`config.mk`:
```
export PLATFORM = asap7
export DESIGN_NAME = ysyx_23060184_lsu_flat
export DESIGN_NICKNAME = d
export VERILOG_FILES = /design/src/rtl/ysyx_23060184_lsu_pkg.sv /design/src/rtl/ysyx_23060184_lsu_if.sv /design/src/rtl/ysyx_23060184_LoadExt.sv /design/src/rtl/ysyx_23060184_lsu.sv /design/src/flat_wrapper.sv
export SDC_FILE = /design/constraint.sdc
export NUM_CORES = 1
export LEC_CHECK = 0
export ABC_AREA = 1
export BUFFER_PORTS_ARGS = -buffer_cell BUFx2_ASAP7_75t_R
export CAP_MARGIN = 20
export CORE_MARGIN = 1
export CORE_UTILIZATION = 30
export CORNER = BC
export DETAILED_ROUTE_END_ITERATION = 12
export PLACE_DENSITY = 0.6
export SLEW_MARGIN = 40
export SYNTH_ARGS = -nofsm -noshare
export SYNTH_HDL_FRONTEND = slang
export SYNTH_SLANG_ARGS = --single-unit
```
`constraint.sdc`:
```
# times in ps, capacitances in fF
create_clock -name clk -period 210 [get_ports clk]
set_input_delay 0 -clock clk [delete_from_list [all_inputs] [get_ports clk]]
set_output_delay 0 -clock clk [all_outputs]
set_load 2 [all_outputs]
```
`src/rtl/ysyx_23060184_lsu_pkg.sv`:
```
// Shared LSU definitions: FSM state encoding, Funct3 load/store codes, bus response
// codes and store-lane helpers. Also provides the default `DATA_WIDTH.
`ifndef DATA_WIDTH
`define DATA_WIDTH 32
`endif

package ysyx_23060184_lsu_pkg;

  typedef enum logic [2:0] {
    IDLE  = 3'd0,
    RADDR = 3'd1,
    RDATA = 3'd2,
    WREQ  = 3'd3,
    WRESP = 3'd4,
    DONE  = 3'd5
  } lsu_state_e;

  localparam logic [2:0] F3_LB  = 3'b000;
  localparam logic [2:0] F3_LH  = 3'b001;
  localparam logic [2:0] F3_LW  = 3'b010;
  localparam logic [2:0] F3_LBU = 3'b100;
  localparam logic [2:0] F3_LHU = 3'b101;
  localparam logic [2:0] F3_SB  = 3'b000;
  localparam logic [2:0] F3_SH  = 3'b001;
  localparam logic [2:0] F3_SW  = 3'b010;

  localparam logic [1:0] RESP_OKAY = 2'b00;

  typedef struct packed {
    logic [3:0]  strb;
    logic [31:0] data;
  } store_lane_t;

  // Narrow stores replicate their data across every lane so the strobe alone
  // selects the destination bytes.
  function automatic store_lane_t store_lanes(input logic [2:0]  funct3,
                                              input logic [1:0]  offset,
                                              input logic [31:0] wdata);
    store_lane_t lane;
    lane.strb = 4'b0000;
    lane.data = wdata;
    case (funct3)
      F3_SB: begin
        lane.strb = 4'b0001 << offset;
        lane.data = {4{wdata[7:0]}};
      end
      F3_SH: begin
        lane.strb = 4'b0011 << {offset[1], 1'b0};
        lane.data = {2{wdata[15:0]}};
      end
      F3_SW:   lane.strb = 4'b1111;
      default: lane.strb = 4'b0000;
    endcase
    return lane;
  endfunction

  function automatic logic is_misaligned(input logic       is_load,
                                         input logic [2:0] funct3,
                                         input logic [1:0] offset);
    logic half;
    logic word;
    half = (funct3 == F3_LH) || (is_load && (funct3 == F3_LHU));
    word = (funct3 == F3_LW);
    return (half && offset[0]) || (word && (offset != 2'b00));
  endfunction

endpackage

```
`src/rtl/ysyx_23060184_lsu_if.sv`:
```
// Memory-side bus of the LSU: independent read (ar/r) and write (aw/w/b) channels.
interface ysyx_23060184_lsu_if #(
  parameter int ADDR_W = 32
) ();

  logic [ADDR_W-1:0] araddr;
  logic              arvalid;
  logic              arready;
  logic [31:0]       rdata;
  logic [1:0]        rresp;
  logic              rvalid;
  logic              rready;

  logic [ADDR_W-1:0] awaddr;
  logic              awvalid;
  logic              awready;
  logic [31:0]       wdata;
  logic [3:0]        wstrb;
  logic              wvalid;
  logic              wready;
  logic [1:0]        bresp;
  logic              bvalid;
  logic              bready;

  modport master (
    output araddr, arvalid, rready,
    input  arready, rdata, rresp, rvalid,
    output awaddr, awvalid, wdata, wstrb, wvalid, bready,
    input  awready, wready, bresp, bvalid
  );

  modport slave (
    input  araddr, arvalid, rready,
    output arready, rdata, rresp, rvalid,
    input  awaddr, awvalid, wdata, wstrb, wvalid, bready,
    output awready, wready, bresp, bvalid
  );

endinterface

```
`src/rtl/ysyx_23060184_LoadExt.sv`:
```
// Load extraction: picks the byte/halfword addressed by the low address bits from
// the returned bus word and sign- or zero-extends it according to Funct3.
`ifndef DATA_WIDTH
`define DATA_WIDTH 32
`endif

module ysyx_23060184_LoadExt
  import ysyx_23060184_lsu_pkg::*;
(
  input  logic [2:0]             funct3_i,
  input  logic [1:0]             offset_i,
  input  logic [31:0]            rdata_i,
  output logic [`DATA_WIDTH-1:0] data_o
);

  logic [7:0]  byte_sel;
  logic [15:0] half_sel;

  always_comb begin
    case (offset_i)
      2'd0:    byte_sel = rdata_i[7:0];
      2'd1:    byte_sel = rdata_i[15:8];
      2'd2:    byte_sel = rdata_i[23:16];
      default: byte_sel = rdata_i[31:24];
    endcase
    half_sel = offset_i[1] ? rdata_i[31:16] : rdata_i[15:0];
  end

  always_comb begin
    // NOTE: the default assignment ahead of the case keeps every path driven, so
    // unlisted Funct3 codes read as zero instead of inferring a latch.
    data_o = '0;
    case (funct3_i)
      F3_LB:   data_o = `DATA_WIDTH'($signed(byte_sel));
      F3_LBU:  data_o = `DATA_WIDTH'(byte_sel);
      F3_LH:   data_o = `DATA_WIDTH'($signed(half_sel));
      F3_LHU:  data_o = `DATA_WIDTH'(half_sel);
      F3_LW:   data_o = `DATA_WIDTH'($signed(rdata_i));
      default: data_o = '0;
    endcase
  end

endmodule

```
`src/rtl/ysyx_23060184_lsu.sv`:
```
// Load/store unit: accepts one request at a time, runs it on the ar/r or aw/w/b bus
// and holds the extended result until taken. Optional YSYX_23060184_LSU_MISALIGN_CHECK_EN.
`ifndef DATA_WIDTH
`define DATA_WIDTH 32
`endif

module ysyx_23060184_lsu
  import ysyx_23060184_lsu_pkg::*;
#(
  parameter int ADDR_W = 32
) (
  input  logic                   clk,
  input  logic                   rst,

  input  logic                   in_valid,
  output logic                   in_ready,
  input  logic                   MemRead,
  input  logic                   MemWrite,
  input  logic [2:0]             Funct3,
  input  logic [ADDR_W-1:0]      Addr,
  input  logic [`DATA_WIDTH-1:0] WData,

  output logic                   out_valid,
  input  logic                   out_ready,
  output logic [`DATA_WIDTH-1:0] ReadData,
  output logic                   LsuErr,

  ysyx_23060184_lsu_if.master    bus
);

  lsu_state_e             state_q;
  logic [ADDR_W-1:0]      addr_q;
  logic [2:0]             funct3_q;
  logic [31:0]            wdata_q;
  logic [3:0]             wstrb_q;
  logic                   arvalid_q;
  logic                   rready_q;
  logic                   awvalid_q;
  logic                   wvalid_q;
  logic                   bready_q;
  logic                   out_valid_q;
  logic [`DATA_WIDTH-1:0] read_data_q;
  logic                   err_q;

  store_lane_t            lane_d;
  logic [`DATA_WIDTH-1:0] load_ext_d;
  logic                   misalign_d;
  logic                   aw_done_d;
  logic                   w_done_d;

  assign lane_d = store_lanes(Funct3, Addr[1:0], WData[31:0]);

`ifdef YSYX_23060184_LSU_MISALIGN_CHECK_EN
  assign misalign_d = (MemRead || MemWrite) && is_misaligned(MemRead, Funct3, Addr[1:0]);
`else
  assign misalign_d = 1'b0;
`endif

  // Each write channel counts as finished once its valid has already dropped or
  // is being accepted this cycle, so same-cycle completion moves straight on.
  assign aw_done_d = !awvalid_q || bus.awready;
  assign w_done_d  = !wvalid_q  || bus.wready;

  ysyx_23060184_LoadExt u_load_ext (
    .funct3_i (funct3_q),
    .offset_i (addr_q[1:0]),
    .rdata_i  (bus.rdata),
    .data_o   (load_ext_d)
  );

  // NOTE: every register here uses non-blocking assignment so all of them update
  // together from values sampled before the edge, whatever the statement order.
  always_ff @(posedge clk) begin
    if (rst) begin
      state_q     <= IDLE;
      arvalid_q   <= 1'b0;
      rready_q    <= 1'b0;
      awvalid_q   <= 1'b0;
      wvalid_q    <= 1'b0;
      bready_q    <= 1'b0;
      out_valid_q <= 1'b0;
      read_data_q <= '0;
      err_q       <= 1'b0;
      wstrb_q     <= 4'b0000;
      // NOTE: addr_q, funct3_q and wdata_q are payload registers that are always
      // loaded on acceptance before use, so they are deliberately left unreset.
    end else begin
      case (state_q)
        IDLE: begin
          if (in_valid) begin
            addr_q   <= Addr;
            funct3_q <= Funct3;
            wdata_q  <= lane_d.data;
            wstrb_q  <= 4'b0000;
            if (misalign_d) begin
              state_q     <= DONE;
              out_valid_q <= 1'b1;
              read_data_q <= '0;
              err_q       <= 1'b1;
            end else if (MemRead) begin
              state_q   <= RADDR;
              arvalid_q <= 1'b1;
            end else if (MemWrite) begin
              state_q   <= WREQ;
              awvalid_q <= 1'b1;
              wvalid_q  <= 1'b1;
              wstrb_q   <= lane_d.strb;
            end else begin
              state_q     <= DONE;
              out_valid_q <= 1'b1;
              read_data_q <= '0;
              err_q       <= 1'b0;
            end
          end
        end

        RADDR: begin
          if (bus.arready) begin
            arvalid_q <= 1'b0;
            rready_q  <= 1'b1;
            state_q   <= RDATA;
          end
        end

        RDATA: begin
          if (bus.rvalid) begin
            rready_q    <= 1'b0;
            read_data_q <= load_ext_d;
            err_q       <= (bus.rresp != RESP_OKAY);
            out_valid_q <= 1'b1;
            state_q     <= DONE;
          end
        end

        WREQ: begin
          if (bus.awready) awvalid_q <= 1'b0;
          if (bus.wready)  wvalid_q  <= 1'b0;
          if (aw_done_d && w_done_d) begin
            bready_q <= 1'b1;
            state_q  <= WRESP;
          end
        end

        WRESP: begin
          if (bus.bvalid) begin
            bready_q    <= 1'b0;
            read_data_q <= '0;
            err_q       <= (bus.bresp != RESP_OKAY);
            out_valid_q <= 1'b1;
            state_q     <= DONE;
          end
        end

        DONE: begin
          if (out_ready) begin
            out_valid_q <= 1'b0;
            state_q     <= IDLE;
          end
        end

        default: state_q <= IDLE;
      endcase
    end
  end

  assign in_ready    = (state_q == IDLE);
  assign out_valid   = out_valid_q;
  assign ReadData    = read_data_q;
  assign LsuErr      = err_q;

  assign bus.araddr  = {addr_q[ADDR_W-1:2], 2'b00};
  assign bus.arvalid = arvalid_q;
  assign bus.rready  = rready_q;
  assign bus.awaddr  = {addr_q[ADDR_W-1:2], 2'b00};
  assign bus.awvalid = awvalid_q;
  assign bus.wdata   = wdata_q;
  assign bus.wstrb   = wstrb_q;
  assign bus.wvalid  = wvalid_q;
  assign bus.bready  = bready_q;

endmodule

```
`src/flat_wrapper.sv`:
```
// flat-port wrapper written by rule: the top's interface ports become plain ports
module ysyx_23060184_lsu_flat import ysyx_23060184_lsu_pkg::*;
#(
  parameter int ADDR_W = 32
)
  (clk, rst, in_valid, in_ready, MemRead, MemWrite, Funct3, Addr, WData, out_valid, out_ready, ReadData, LsuErr, bus_araddr, bus_arvalid, bus_rready, bus_arready, bus_rdata, bus_rresp, bus_rvalid, bus_awaddr, bus_awvalid, bus_wdata, bus_wstrb, bus_wvalid, bus_bready, bus_awready, bus_wready, bus_bresp, bus_bvalid);
  ysyx_23060184_lsu_if #(.ADDR_W(ADDR_W)) bus_i ();
  input  logic clk;
  input  logic rst;
  input  logic in_valid;
  output logic in_ready;
  input  logic MemRead;
  input  logic MemWrite;
  input  logic [2:0] Funct3;
  input  logic [ADDR_W-1:0] Addr;
  input  logic [`DATA_WIDTH-1:0] WData;
  output logic out_valid;
  input  logic out_ready;
  output logic [`DATA_WIDTH-1:0] ReadData;
  output logic LsuErr;
  output wire logic [$bits(bus_i.araddr)-1:0] bus_araddr;
  output wire logic [$bits(bus_i.arvalid)-1:0] bus_arvalid;
  output wire logic [$bits(bus_i.rready)-1:0] bus_rready;
  input wire logic [$bits(bus_i.arready)-1:0] bus_arready;
  input wire logic [$bits(bus_i.rdata)-1:0] bus_rdata;
  input wire logic [$bits(bus_i.rresp)-1:0] bus_rresp;
  input wire logic [$bits(bus_i.rvalid)-1:0] bus_rvalid;
  output wire logic [$bits(bus_i.awaddr)-1:0] bus_awaddr;
  output wire logic [$bits(bus_i.awvalid)-1:0] bus_awvalid;
  output wire logic [$bits(bus_i.wdata)-1:0] bus_wdata;
  output wire logic [$bits(bus_i.wstrb)-1:0] bus_wstrb;
  output wire logic [$bits(bus_i.wvalid)-1:0] bus_wvalid;
  output wire logic [$bits(bus_i.bready)-1:0] bus_bready;
  input wire logic [$bits(bus_i.awready)-1:0] bus_awready;
  input wire logic [$bits(bus_i.wready)-1:0] bus_wready;
  input wire logic [$bits(bus_i.bresp)-1:0] bus_bresp;
  input wire logic [$bits(bus_i.bvalid)-1:0] bus_bvalid;
  assign bus_araddr = bus_i.araddr;
  assign bus_arvalid = bus_i.arvalid;
  assign bus_rready = bus_i.rready;
  assign bus_i.arready = bus_arready;
  assign bus_i.rdata = bus_rdata;
  assign bus_i.rresp = bus_rresp;
  assign bus_i.rvalid = bus_rvalid;
  assign bus_awaddr = bus_i.awaddr;
  assign bus_awvalid = bus_i.awvalid;
  assign bus_wdata = bus_i.wdata;
  assign bus_wstrb = bus_i.wstrb;
  assign bus_wvalid = bus_i.wvalid;
  assign bus_bready = bus_i.bready;
  assign bus_i.awready = bus_awready;
  assign bus_i.wready = bus_wready;
  assign bus_i.bresp = bus_bresp;
  assign bus_i.bvalid = bus_bvalid;
  ysyx_23060184_lsu #(.ADDR_W(ADDR_W)) u_core (.clk(clk), .rst(rst), .in_valid(in_valid), .in_ready(in_ready), .MemRead(MemRead), .MemWrite(MemWrite), .Funct3(Funct3), .Addr(Addr), .WData(WData), .out_valid(out_valid), .out_ready(out_ready), .ReadData(ReadData), .LsuErr(LsuErr), .bus(bus_i));
endmodule
```
==> Word-level counts from Yosys, hierarchy flattened <==
Index checks and enable logic that the tools add are counted.
{ "word_totals": {"latch_bits": 0, "in_bits": 114, "regBits": 113, "output_inout_bits": 140, "mem_bits_ro": 0, "ramBits": 0, "memories": 0, "word_cells": 120} }
{ "op_classes": {"div_mod_pow": 0, "n_mux": 52, "n_addsub": 0, "eq_ne": 25, "bitwise": 1, "shifts": 2, "multipliers": 0, "reduce_logical": 27, "order_cmp": 0} }
{ "ops": {"columns": ["cell", "count"], "rows": [
  ["two-way mux 32 bit", 5],
  ["case mux 32 bit (5 select lines)", 1],
  ["case mux 32 bit (3 select lines)", 1],
  ["case mux 32 bit (2 select lines)", 1],
  ["two-way mux 3 bit", 8],
  ["case mux 8 bit (3 select lines)", 1],
  ["two-way mux 1 bit", 23],
  ["inequality test 2 bit, second input constant", 9],
  ["case mux 3 bit (6 select lines)", 1],
  ["two-way mux 16 bit", 1],
  ["equality test 3 x 2 -> 1 bit, second input constant", 4],
  ["equality test 3 bit, second input constant", 4],
  ["case mux 4 bit (3 select lines)", 1],
  ["AND reduction 6 bit", 2],
  ["nonzero test 2 bit", 6],
  ["case mux 1 bit (2 select lines)", 5],
  ["AND reduction 5 bit", 2],
  ["equality test 3 x 1 -> 1 bit, second input constant", 3],
  ["zero test 3 bit", 3],
  ["AND reduction 3 bit", 3],
  ["two-way mux 4 bit", 2],
  ["AND reduction 7 bit", 1],
  ["inequality test 2 x 1 -> 1 bit, second input constant", 3],
  ["case mux 1 bit (4 select lines)", 1],
  ["14 further kinds", 16]
]} }

==> Depth between registers and ports, before layout <==
Gate-level depths: netlist of the first run.
{ "logic_depth": {"word_depth": 5, "depth_mapped": 10, "depth_no_buf": 8} }

==> Modules after synthesis <==
From an unflattened synthesis of the first run, not the netlist that was laid out.
{ "hier_totals": {"cells_unflattened": 911, "hier_area_um2": 103.431} }
{ "by_module_without_submodules": {"columns": ["mod", "n_inst", "area_each_um2", "cells_per_inst", "seq_area_each_um2"], "rows": [
  ["ysyx_23060184_lsu", 1, 87.597, 752, 32.951],
  ["ysyx_23060184_LoadExt", 1, 15.834, 159, 0.000]
]} }

==> Worst setup path after synthesis of the first run <==
No wires, ideal clock.
{ "synth_timing": {"kind": "register to register", "startpoint": "register u_core.state_q[0]", "endpoint": "register u_core.read_data_q[10], in the netlist u_core.ReadData[10]", "path_stages_with_launch": 9, "synth_period_minus_slack_ps": 209.6, "path_slack_ps": 0.4, "required_time_ps": 196.1, "t_arrival_ps": 195.7, "setup_ps": 13.9, "n_path_buf": 2, "path_cell_list": "DFFHQNx1 -> INVx1 -> AO21x1 -> BUFx6f -> INVx1 -> NAND3x2 -> BUFx4f -> NAND2x1 -> AOI21x1"} }
{ "synth_via": {"elab_chain_cells": 3, "word_cells_on_any_way": 11, "classes_between": "eq/ne: 7; mux: 1; reduce/logical: 3"} }
{ "synth_lines": {"columns": ["item", "line_no", "source"], "rows": [
  ["start: declaration", "ysyx_23060184_lsu.sv:31", "lsu_state_e state_q;"],
  ["start signal: assignment", "ysyx_23060184_lsu.sv:75", "state_q <= IDLE;"],
  ["start signal: assignment", "ysyx_23060184_lsu.sv:96", "state_q <= DONE;"],
  ["start signal: assignment", "ysyx_23060184_lsu.sv:101", "state_q <= RADDR;"],
  ["equality test 3 bit (tied with other cells)", "ysyx_23060184_lsu.sv:88", "case (state_q)"],
  ["inequality test 2 bit (no line) or nonzero test 3 bit (tied branches)", null, null],
  ["AND reduction 6 bit (no line)", null, null],
  ["end signal: assignment", "ysyx_23060184_lsu.sv:128", "read_data_q <= load_ext_d;"],
  ["end: declaration", "ysyx_23060184_lsu.sv:42", "logic [`DATA_WIDTH-1:0] read_data_q;"]
]} }
Several ways; a longest one is shown, not always the timed one.
A chain may end at the register's enable or synchronous reset.

==> Final worst setup path of the first run <==
{ "layout_timing": {"startpoint": "register u_core.state_q[1]", "endpoint": "register u_core.wdata_q[8], in the netlist u_core.bus.wdata[8]"} }
{ "layout_via": {"elab_chain_cells": 2} }
{ "layout_lines": {"columns": ["item", "line_no", "source"], "rows": [
  ["zero test 3 bit", "ysyx_23060184_lsu.sv:88", null],
  ["AND reduction 3 bit (no line)", null, null],
  ["end signal: assignment", "ysyx_23060184_lsu.sv:93", "wdata_q <= lane_d.data;"],
  ["end: declaration", "ysyx_23060184_lsu.sv:34", "logic [31:0] wdata_q;"]
]} }
No other way between the ends.

==> results.sh, run 1 <==
export IMPL_setup_worst_path_start_class="register"
export IMPL_port_buffer_count=249
export IMPL_crit_path_top_delay_cell="DFFHQNx2_ASAP7_75t_R"
export IMPL_drive_above_1_share=0.565
export IMPL_synthFlopType="DFFHQNx1_ASAP7_75t_R"
export IMPL_floorplan_die_width_um=19.7
export IMPL_path_cells="NAND2x2 > NOR2x2 > NAND2x2 > NOR2x2 > BUFx12f > NOR2x1 > AO21x1 > BUFx2"
export IMPL_clock_tree_from_tritoncts="built"
export IMPL_antenna_left=0
export IMPL_detailedPlacementHpwl_mm=1.82
export IMPL_placement_rows=65
export IMPL_drc=0
export IMPL_design_portCount=254
export IMPL_report_power_total_mw=5.60
export IMPL_synth_top_cell_area_share=0.350
export IMPL_fin_util=0.494
export IMPL_insertion_delay_ps=67
export IMPL_clk_sink_count=113
export IMPL_synth_cell_types=32
export IMPL_cp_required_ps=265
export IMPL_post_synthesis_cell_count=817
export IMPL_post_route_cell_area_sq_um=153
export IMPL_netlist_top_cells_area="DFFHQNx1_ASAP7_75t_R (35%), NOR2x1_ASAP7_75t_R (8.6%), AOI21x1_ASAP7_75t_R (8.3%)"
export IMPL_ff2ff_setup_slack_ps=2
export IMPL_synth_yosys_warnings=1
export IMPL_antenna_cells_inserted=0
export IMPL_grt_pass1_vias=8072
export IMPL_cellPowerDensity_nw_per_um2=36600
export IMPL_outcome="completed"
export IMPL_final_min_period_over_clock_period=0.991
export IMPL_gr_usage_all_layers=0.0769
export IMPL_cts_path_max_buffers=2
export IMPL_place_congestion=0.566
export IMPL_min_period_ps=208
export IMPL_start_util=0.304
export IMPL_dpl_cell_count=1121
export IMPL_asr_flop_ratio_synth=0
export IMPL_achievable_frequency_mhz=4810
export IMPL_vias_per_cell=5.90
export IMPL_detailedRoute_firstIterationViolations=173
export IMPL_synth_area_leader_cell="DFFHQNx1_ASAP7_75t_R"
export IMPL_critical_path_fanouts_max=33
export IMPL_synth_area_per_cell_sq_um=0.115
export IMPL_design_die_area_sq_um=388
export IMPL_globalRoute_totalOverflow=0
export IMPL_cts_clk_slew_worst_paths_ps=12
export IMPL_hold_path_endpoint="u_core.bus.wdata[29]$_DFFE_PP_"
export IMPL_mappedNetlistArea_sq_um=94.1
export IMPL_htree_num_levels=4
export IMPL_finalSetupViolations=0
export IMPL_worstHoldPathType="in2reg"
export IMPL_final_nets=1615
export IMPL_layout_cells_non_filler=1644
export IMPL_max_cap_violations=0
export IMPL_reg2regPathDepth=8
export IMPL_yosysSeqAreaShare=0.350
export IMPL_vias=9698
export IMPL_grt_first_pass_wirelength_mm=3.85
export IMPL_hold_viol_final=0
export IMPL_area_growth_synth_to_final_pct=62.6
export IMPL_reg2reg_to="u_core.bus.wdata[8]$_DFFE_PP_"
export IMPL_cts_root_buf="BUFx4_ASAP7_75t_R"
export IMPL_peakVddDrop_v=0.00844
export IMPL_floorplan_core_area_sq_um=310
export IMPL_power_leakage_nw=91.6
export IMPL_rr_startpoint="u_core.state_q[1]$_SDFFE_PP0P_"
export IMPL_synth_ff_latch_count=113
export IMPL_timing_hold_worst_path_depth=7
export IMPL_wl_mm=2.98
export IMPL_timing_setup_critical_path_class="reg2reg"
export IMPL_placed_cell_area_sq_um=111
export IMPL_worst_path_largest_cell_delay_ps=52
export IMPL_worst_clk_skew_ps=9.57
export IMPL_worst_setup_path_end_kind="register"
export IMPL_cpLargestDelayFamily="simple AND/OR/NAND/NOR gates"
export IMPL_transition_time_of_the_tightest_slew_check_pin_ps=77.1
export IMPL_report_final_slew_viol_count=0
export IMPL_grt_max_degree=35
export IMPL_cts_buffers=17
export IMPL_filler_cell_count=1439
export IMPL_worst_path_buf_inv=2
export IMPL_timing_max_slew_rel_slack=0.759
export IMPL_holdCritStartpoint="WData[13]"
export IMPL_first_pass_iters=4
export IMPL_routedWlPerCell_um=1.81
export IMPL_worst_endpoint_arrival_ps=263
export IMPL_setup_tns_final_ps=0
export IMPL_fp_dieH_um=19.7
## metrics by stage
stage | setup WS (ps) | hold slack [ps]
after global routing | -1.57 | -0.120
after floorplan | 0.444 | 3.58
final | 1.95 | 0.0681
after global placement | 4.62 | 15.5
after CTS | 0.761 | -34.4
after detailed placement | 1.66 | 15.6
## worst register-to-register path: stages (launching register included)
cell and delay [ps]:
DFFHQNx2_ASAP7_75t_R 52, NAND2x2_ASAP7_75t_R 19, NOR2x2_ASAP7_75t_R 12, NAND2x2_ASAP7_75t_R 14, NOR2x2_ASAP7_75t_R 22, BUFx12f_ASAP7_75t_R 24, NOR2x1_ASAP7_75t_R 25, AO21x1_ASAP7_75t_R 15
BUFx2_ASAP7_75t_R 15
## sequential cells by signal (all words and copies together) (netlist names)
register,flops
u_core.addr_q,32
u_core.bus.wdata,32
u_core.LsuErr,1
u_core.funct3_q,3
u_core.out_valid,1
u_core.bus.wvalid,1
u_core.bus.wstrb,4
u_core.bus.arvalid,1
u_core.ReadData,32
u_core.bus.awvalid,1
u_core.bus.rready,1
u_core.state_q,3
u_core.bus.bready,1
## Yosys cell counts, types with 14 or more instances
cell type,number
INVx1_ASAP7_75t_R,142
DFFHQNx1_ASAP7_75t_R,113
NOR2x1_ASAP7_75t_R,93
AO21x1_ASAP7_75t_R,86
BUFx2_ASAP7_75t_R,84
AOI21x1_ASAP7_75t_R,67
OAI21x1_ASAP7_75t_R,58
NAND2x1_ASAP7_75t_R,48
AND2x2_ASAP7_75t_R,35
AO22x1_ASAP7_75t_R,14
BUFx3_ASAP7_75t_R,14
OAI22x1_ASAP7_75t_R,14
## power breakdown
part	switching, mW	internal, mW	total (mW)
clock network	0.463	0.599	1.06
registers	0.211	1.35	1.56
logic	1.62	1.36	2.98
## cell usage in the layout (no fill, tap or decap), types with 3 or more instances in the layout
cell type,n
AND2x2_ASAP7_75t_R,35
INVx1_ASAP7_75t_R,142
BUFx6f_ASAP7_75t_R,8
INVx6_ASAP7_75t_R,5
INVx5_ASAP7_75t_R,3
BUFx2_ASAP7_75t_R,735
AOI21x1_ASAP7_75t_R,67
TIELOx1_ASAP7_75t_R,4
DFFHQNx1_ASAP7_75t_R,112
OAI22x1_ASAP7_75t_R,14
NOR3x1_ASAP7_75t_R,5
AO21x1_ASAP7_75t_R,86
AO22x1_ASAP7_75t_R,14
NAND3x1_ASAP7_75t_R,5
BUFx3_ASAP7_75t_R,22
NAND2x1_ASAP7_75t_R,48
AND3x1_ASAP7_75t_R,6
NOR2x1_ASAP7_75t_R,91
OA21x2_ASAP7_75t_R,6
NOR2x2_ASAP7_75t_R,4
OAI21x1_ASAP7_75t_R,58
NAND2x2_ASAP7_75t_R,4
BUFx10_ASAP7_75t_R,16
INVx3_ASAP7_75t_R,3
## cell families after synthesis
group,synth area share
AOI/OAI and AO/OA,0.289
buffers and inverters,0.155
DFF,0.350
other,0.000465
and+or+nand+nor,0.205
## worst max path at each step
stage,startpoint,endpoint,cells past startpoint
floorplan,u_core.state_q[0]$_SDFFE_PP0P_,u_core.ReadData[10]$_SDFFE_PP0P_,8
global placement,u_core.state_q[1]$_SDFFE_PP0P_,u_core.bus.wdata[8]$_DFFE_PP_,7
detailed placement,u_core.state_q[1]$_SDFFE_PP0P_,u_core.bus.wdata[14]$_DFFE_PP_,7
CTS,u_core.state_q[1]$_SDFFE_PP0P_,u_core.ReadData[2]$_SDFFE_PP0P_,8
global route,u_core.state_q[1]$_SDFFE_PP0P_,u_core.bus.wdata[8]$_DFFE_PP_,8
finish,u_core.state_q[1]$_SDFFE_PP0P_,u_core.bus.wdata[8]$_DFFE_PP_,8
## area by class of cell
| cell class | count | area (sq um) | area share |
|---|---|---|---|
| Multi-Input combinational cell | 454 | 46.6 | 0.305 |
| Clock buffer | 19 | 4.04 | 0.0264 |
| Clock inverter | 13 | 2.06 | 0.0134 |
| Sequential cell | 113 | 33.0 | 0.215 |
| Tie cell | 4 | 0.175 | 0.00114 |
| Tap cell | 130 | 3.79 | 0.0248 |
| Timing Repair Buffer | 766 | 56.9 | 0.372 |
| Inverter | 145 | 6.40 | 0.0418 |
## per-layer routing
layer / GRT usage / up-vias / wire length [um]
M1: - / 3884 / -
M2: 0.166 / 4984 / 1010
M3: 0.152 / 658 / 1500
M4: 0.0357 / 172 / 333
M5: 0.0213 / 0 / 139
M6: 0 / 0 / 0
M7: 0 / - / 0
## repair_timing
item / 4_1_cts / 5_1_grt
hold buffers: 233 / 253
hold endpoints to repair: 113 / 88
setup buffers: 0 / 5
pin swaps: 0 / 3
endpoints found under the setup margin: 9 / 36
gates cloned: 0 / 0
gates resized for setup: 1 / 4
Power figures use the tool's default switching activity.
==> inputs of run 2 (changes only) <==
--- a/config.mk
+++ b/config.mk
@@ -11,6 +11,7 @@
 export CORE_MARGIN = 1
 export CORE_UTILIZATION = 30
 export CORNER = BC
+export CTS_BUF_LIST = BUFx2_ASAP7_75t_R BUFx4_ASAP7_75t_R BUFx8_ASAP7_75t_R
 export DETAILED_ROUTE_END_ITERATION = 12
 export PLACE_DENSITY = 0.6
 export SLEW_MARGIN = 40
==> run 2 against run 1 <==
Effect of this change:
- the run now ends with setup timing unresolved
- largest power group unchanged
- non-clock buffer count is 55 lower
- clock skew fell by 5.4 ps
- clock-buffer cell count fell by 2
- worst hold slack improved by 1.5 ps
- first-iteration DRC count is 15% lower
- global-route usage is essentially flat
- clock power fell by 20%
- setup slack worse by 2.8 ps
- fmax decreased by 1.3%
- sequential share of layout area increased by 0.73 points
- design area down 3.3%
- utilization decreased by 1.6 points
==> results.sh, run 2 (synthesis gave the netlist of run 1 again) <==
export IMPL_outcome="finished, violations left"
export IMPL_failed_checks="setup timing"
export IMPL_grt_pass1_vias=7996
export IMPL_globalRoute_totalOverflow=0
export IMPL_hold_viol_final=0
export IMPL_port_buffer_count=249
export IMPL_timing_setup_critical_path_class="reg2reg"
export IMPL_grt_max_degree=35
export IMPL_antenna_cells_inserted=0
export IMPL_reg2regPathDepth=8
export IMPL_cts_path_max_buffers=2
export IMPL_setup_worst_path_start="u_core.state_q[1]$_SDFFE_PP0P_"
export IMPL_gr_usage_all_layers=0.0766
export IMPL_drive_above_1_share=0.548
export IMPL_timing_max_slew_rel_slack=0.758
export IMPL_min_period_ps=211
export IMPL_floorplan_core_area_sq_um=310
export IMPL_rr_startpoint="u_core.state_q[1]$_SDFFE_PP0P_"
export IMPL_worstSetupEndpoint="u_core.bus.wdata[8]$_DFFE_PP_"
export IMPL_mostFrequentLayoutCell="BUFx2_ASAP7_75t_R"
export IMPL_final_nets=1560
export IMPL_vias_per_cell=5.84
export IMPL_cp_required_ps=261
export IMPL_worstHoldPathType="in2reg"
export IMPL_achievable_frequency_mhz=4740
export IMPL_timing_hold_worst_path_depth=7
export IMPL_start_util=0.304
export IMPL_clk_sink_count=113
export IMPL_finalSetupViolations=1
export IMPL_whs_ps=1.56
export IMPL_design_die_area_sq_um=388
export IMPL_placed_cell_area_sq_um=111
export IMPL_reg2reg_to="u_core.bus.wdata[8]$_DFFE_PP_"
export IMPL_max_cap_violations=0
export IMPL_cts_root_buf="BUFx4_ASAP7_75t_R"
export IMPL_detailedPlacementHpwl_mm=1.82
export IMPL_detailedRoute_firstIterationViolations=147
export IMPL_insertion_delay_ps=58
export IMPL_setup_worst_path_start_class="register"
export IMPL_worst_endpoint_arrival_ps=261
export IMPL_antenna_left=0
export IMPL_clock_tree_from_tritoncts="built"
export IMPL_cts_clk_slew_worst_paths_ps=14
export IMPL_drc=0
export IMPL_worst_setup_path_end_kind="register"
export IMPL_routedWlPerCell_um=1.78
export IMPL_transition_time_of_the_tightest_slew_check_pin_ps=77.6
export IMPL_wl_mm=2.83
export IMPL_fin_util=0.477
export IMPL_cts_buffers=17
export IMPL_power_leakage_nw=87.8
export IMPL_first_pass_iters=4
export IMPL_cellPowerDensity_nw_per_um2=36000
export IMPL_critical_path_fanouts_max=33
export IMPL_unrepaired_setup_endpoints_after_global_routing="no"
export IMPL_final_min_period_over_clock_period=1.00
export IMPL_grt_first_pass_wirelength_mm=3.82
export IMPL_vias=9285
export IMPL_placement_rows=65
export IMPL_post_route_cell_area_sq_um=148
export IMPL_ff2ff_setup_slack_ps=-0.8
export IMPL_htree_num_levels=4
export IMPL_worst_clk_skew_ps=4.21
export IMPL_report_final_slew_viol_count=0
export IMPL_floorplan_die_width_um=19.7
export IMPL_setup_tns_final_ps=-0.829
export IMPL_area_growth_synth_to_final_pct=57.3
export IMPL_fp_dieH_um=19.7
export IMPL_place_congestion=0.566
export IMPL_peakVddDrop_v=0.00810
export IMPL_design_portCount=254
export IMPL_commonest_cells_after_routing_fill_and_taps_aside="BUFx2_ASAP7_75t_R (681), INVx1_ASAP7_75t_R (142), DFFHQNx1_ASAP7_75t_R (112)"
export IMPL_layout_setup_ws_ps=-0.829
run 2: changes by cell type in the layout (fill, tap and decap cells not counted), sizes merged:
cell | before | now
BUF | 785 | 728
INV | 155 | 157
run 2: cell type report:
| cell class | instances | area, sq um |
|---|---|---|
| sequential | 113 | 33.0 |
| tie | 4 | 0.175 |
| clock inverter | 15 | 2.20 |
| multi-input combinational | 454 | 46.6 |
| inverter | 145 | 6.40 |
| fill | 1452 | 162 |
| tap | 130 | 3.79 |
| timing repair buffer | 711 | 53.0 |
| clock buffer | 17 | 2.90 |
run 2: through the flow:
step	power (mW)	setup WS (ps)	cells
after floorplan	3.68	0.444	820
after global placement	4.11	4.62	1121
after detailed placement	4.12	1.66	1121
after CTS	5.16	0.855	1384
after global routing	5.51	1.38	1589
final	5.33	-0.829	1589
run 2: worst max-delay path: stages, from the launching register on:
cell                  delay [ps]
DFFHQNx2_ASAP7_75t_R          52
NAND2x2_ASAP7_75t_R           19
NOR2x2_ASAP7_75t_R            12
NAND2x2_ASAP7_75t_R           13
NOR2x2_ASAP7_75t_R            21
BUFx12f_ASAP7_75t_R           22
NOR2x1_ASAP7_75t_R            16
AO21x1_ASAP7_75t_R            15
BUFx2_ASAP7_75t_R             13
run 2: layer usage:
layer	vias up	GRT usage	part of all wire	routed length [um]
M1	3774	-	-	-
M2	4759	0.164	0.35	985
M3	603	0.151	0.50	1410
M4	145	0.0360	0.11	313
M5	2	0.0232	0.042	118
M6	2	0	0	0
M7	-	0	0.0011	3
run 2: repair_timing:
item                                    CTS  global route
hold endpoints to repair                113            80
pin swaps                                 0             2
setup buffers                             0             4
endpoints found under the setup margin    9            30
resized for setup                         1             3
hold buffers                            231           201
run 2: how the worst min path moves through the flow:
stage / start / endpoint
2_1_floorplan: Addr[0] / u_core.addr_q[0]$_DFFE_PP_
3_3_place_gp: Addr[20] / u_core.addr_q[20]$_DFFE_PP_
3_5_place_dp: Addr[19] / u_core.addr_q[19]$_DFFE_PP_
4_1_cts: WData[15] / u_core.bus.wdata[31]$_DFFE_PP_
5_1_grt: Addr[25] / u_core.addr_q[25]$_DFFE_PP_
6_report: bus_rdata[30] / u_core.ReadData[14]$_SDFFE_PP0P_
run 2: power breakdown:
| group | switching (mW) | internal [mW] | leakage [nW] |
|---|---|---|---|
| registers | 0.207 | 1.35 | 18.0 |
| logic | 1.59 | 1.33 | 66.1 |
| clock network | 0.439 | 0.414 | 3.77 |
| total | 2.24 | 3.09 | 87.8 |
==> inputs of run 3 (changes only) <==
--- a/config.mk
+++ b/config.mk
@@ -8,12 +8,14 @@
 export ABC_AREA = 1
 export BUFFER_PORTS_ARGS = -buffer_cell BUFx2_ASAP7_75t_R
 export CAP_MARGIN = 20
+export CELL_PAD_IN_SITES_DETAIL_PLACEMENT = 0
+export CELL_PAD_IN_SITES_GLOBAL_PLACEMENT = 1
 export CORE_MARGIN = 1
 export CORE_UTILIZATION = 30
 export CORNER = BC
 export CTS_BUF_LIST = BUFx2_ASAP7_75t_R BUFx4_ASAP7_75t_R BUFx8_ASAP7_75t_R
 export DETAILED_ROUTE_END_ITERATION = 12
-export PLACE_DENSITY = 0.6
+export PLACE_DENSITY = 0.74
 export SLEW_MARGIN = 40
 export SYNTH_ARGS = -nofsm -noshare
 export SYNTH_HDL_FRONTEND = slang
==> run 3 against run 2 <==
Effect of this change:
- the run now ends clean
- power is 0.41% higher
- sequential share of layout area is 0.42 points higher
- global-route usage is 0.19 points higher
- via count is 2.3% lower
- clock power is 2.6% lower
- routed wire length is 3.6% lower
- sequential power hardly changed
- non-clock buffer count is 28 lower
- critical endpoint is now u_core.addr_q[19]$_DFFE_PP_
- largest cell class unchanged
==> results.sh, run 3 (synthesis gave the netlist of run 1 again) <==
export IMPL_start_util=0.304
export IMPL_drive_above_1_share=0.541
export IMPL_htree_num_levels=4
export IMPL_path_cells="NAND2x2 > NOR2x2 > NAND2x2 > NOR2x2 > BUFx3 > NOR2x1 > AO21x1"
export IMPL_worst_clk_skew_ps=4.14
export IMPL_wl_mm=2.73
export IMPL_transition_time_of_the_tightest_slew_check_pin_ps=127
export IMPL_commonest_cells_after_routing_fill_and_taps_aside="BUFx2_ASAP7_75t_R (649), INVx1_ASAP7_75t_R (142), DFFHQNx1_ASAP7_75t_R (110)"
export IMPL_floorplan_core_area_sq_um=310
export IMPL_detailedPlace_worstSlack_ps=0.277
export IMPL_drc=0
export IMPL_place_congestion=0.560
export IMPL_clock_tree_from_tritoncts="built"
export IMPL_antenna_cells_inserted=0
export IMPL_finalSetupViolations=0
export IMPL_design_die_area_sq_um=388
export IMPL_hold_viol_final=0
export IMPL_share_clk_of_total_power=0.155
export IMPL_grt_pass1_vias=8215
export IMPL_clk_sink_count=113
export IMPL_dpl_cell_count=1120
export IMPL_grt_max_degree=46
export IMPL_switching_share=0.414
export IMPL_crit_path_top_delay_cell="DFFHQNx2_ASAP7_75t_R"
export IMPL_cpLargestDelayFamily="simple AND/OR/NAND/NOR gates"
export IMPL_detailedPlacementHpwl_mm=1.85
export IMPL_final_nets=1532
export IMPL_globalRoute_totalOverflow=0
export IMPL_routedWlPerCell_um=1.75
export IMPL_antenna_left=0
export IMPL_worst_setup_path_end_kind="register"
export IMPL_max_cap_violations=0
export IMPL_design_portCount=254
export IMPL_insertion_delay_ps=58
export IMPL_cts_clk_slew_worst_paths_ps=14
export IMPL_cellPowerDensity_nw_per_um2=36800
export IMPL_switching_power_mw=2.21
export IMPL_report_final_slew_viol_count=0
export IMPL_min_period_ps=208
export IMPL_peakVddDrop_v=0.0109
export IMPL_power_sequential_fraction=0.291
export IMPL_floorplan_die_width_um=19.7
export IMPL_first_pass_iters=3
export IMPL_cts_root_buf="BUFx4_ASAP7_75t_R"
export IMPL_vias_per_cell=5.81
export IMPL_gr_usage_all_layers=0.0785
export IMPL_critical_path_fanouts_max=34
export IMPL_internal_pwr_total_mw=3.14
export IMPL_vias=9067
export IMPL_setup_worst_path_start_class="register"
export IMPL_layout_cells_non_filler=1561
export IMPL_area_growth_synth_to_final_pct=54.5
export IMPL_detailedRoute_firstIterationViolations=120
export IMPL_mostFrequentLayoutCell="BUFx2_ASAP7_75t_R"
export IMPL_share_comb_of_total_power=0.554
export IMPL_fp_dieH_um=19.7
export IMPL_cts_path_max_buffers=2
export IMPL_layout_setup_ws_ps=2.45
export IMPL_timing_setup_critical_path_class="reg2reg"
export IMPL_timing_max_slew_rel_slack=0.604
export IMPL_worst_path_buf_inv=1
export IMPL_outcome="completed"
export IMPL_power_leakage_nw=86.6
export IMPL_setup_tns_final_ps=0
export IMPL_worstHoldPathType="in2reg"
export IMPL_cp_required_ps=259
export IMPL_final_min_period_over_clock_period=0.988
export IMPL_achievable_frequency_mhz=4820
export IMPL_worst_endpoint_arrival_ps=256
export IMPL_filler_cell_count=1629
export IMPL_cts_buffers=17
export IMPL_port_buffer_count=249
export IMPL_worst_path_largest_cell_delay_ps=53
export IMPL_grt_first_pass_wirelength_mm=3.92
export IMPL_placement_rows=65
## run 3: cell types whose count changed in the layout (fill, tap and decap cells not counted), sizes merged
| cell | previous run | this run |
|---|---|---|
| INV | 157 | 158 |
| CKINVDC | 3 | 1 |
| BUF | 728 | 701 |
## run 3: area by class of cell
cell class | count | area (sq um) | area share
Clock buffer | 18 | 3.08 | 0.0212
Clock inverter | 14 | 1.52 | 0.0104
Inverter | 145 | 6.40 | 0.0440
Multi-Input combinational cell | 454 | 46.6 | 0.321
Sequential cell | 113 | 33.0 | 0.227
Tap cell | 130 | 3.79 | 0.0261
Tie cell | 4 | 0.175 | 0.00120
Timing Repair Buffer | 683 | 50.8 | 0.349
## run 3: what timing repair did
item,4_1_cts,5_1_grt
hold endpoints to repair,113,88
hold buffers,232,168
endpoints found under the setup margin,0,71
setup buffers,0,9
resized for setup,0,5
## run 3: layer usage
layer / global-route usage / up-vias / wire (um)
M1: - / 3718 / -
M4: 0.0328 / 173 / 251
M3: 0.161 / 533 / 1330
M2: 0.162 / 4643 / 981
M6: 0 / 0 / 0
M7: 0 / - / 0
M5: 0.0267 / 0 / 169
## run 3: path summary, 6_finish.rpt
kind,start,to,slack (ps),depth (start not counted)
worst max-delay path,u_core.state_q[1]$_SDFFE_PP0P_,u_core.addr_q[19]$_DFFE_PP_,2,7
worst min-delay path,Funct3[0],u_core.funct3_q[0]$_DFFE_PP_,1,5
worst max register to register,u_core.state_q[1]$_SDFFE_PP0P_,u_core.addr_q[19]$_DFFE_PP_,2,7
worst min register to register,u_core.ReadData[21]$_SDFFE_PP0P_,u_core.ReadData[21]$_SDFFE_PP0P_,44,3
## run 3: worst register-to-register path, stage by stage (launching register included)
cell                  delay, ps
DFFHQNx2_ASAP7_75t_R         53
NAND2x2_ASAP7_75t_R          23
NOR2x2_ASAP7_75t_R           14
NAND2x2_ASAP7_75t_R          12
NOR2x2_ASAP7_75t_R           14
BUFx3_ASAP7_75t_R            37
NOR2x1_ASAP7_75t_R           31
AO21x1_ASAP7_75t_R           15
## run 3: power groups by stage
stage / logic, mW / registers (mW) / clock network (mW)
4_1_cts: 2.77 / 1.55 / 0.842
6_report: 2.96 / 1.56 / 0.831
3_3_place_gp: 2.53 / 1.58 / 0
3_5_place_dp: 2.54 / 1.58 / 0
5_1_grt: 3.09 / 1.57 / 0.868
2_1_floorplan: 2.13 / 1.55 / 0
## run 3: stage by stage
stage                     instance area (sq um)  power (mW)   util  hold WS (ps)
after floorplan                            94.2        3.68      -          3.58
after global placement                      111        4.11  0.357          15.5
after detailed placement                    111        4.12  0.357          15.6
after CTS                                   132        5.16  0.426         -29.6
after global routing                        145        5.53  0.469        -0.521
final                                       145        5.35  0.469          1.33
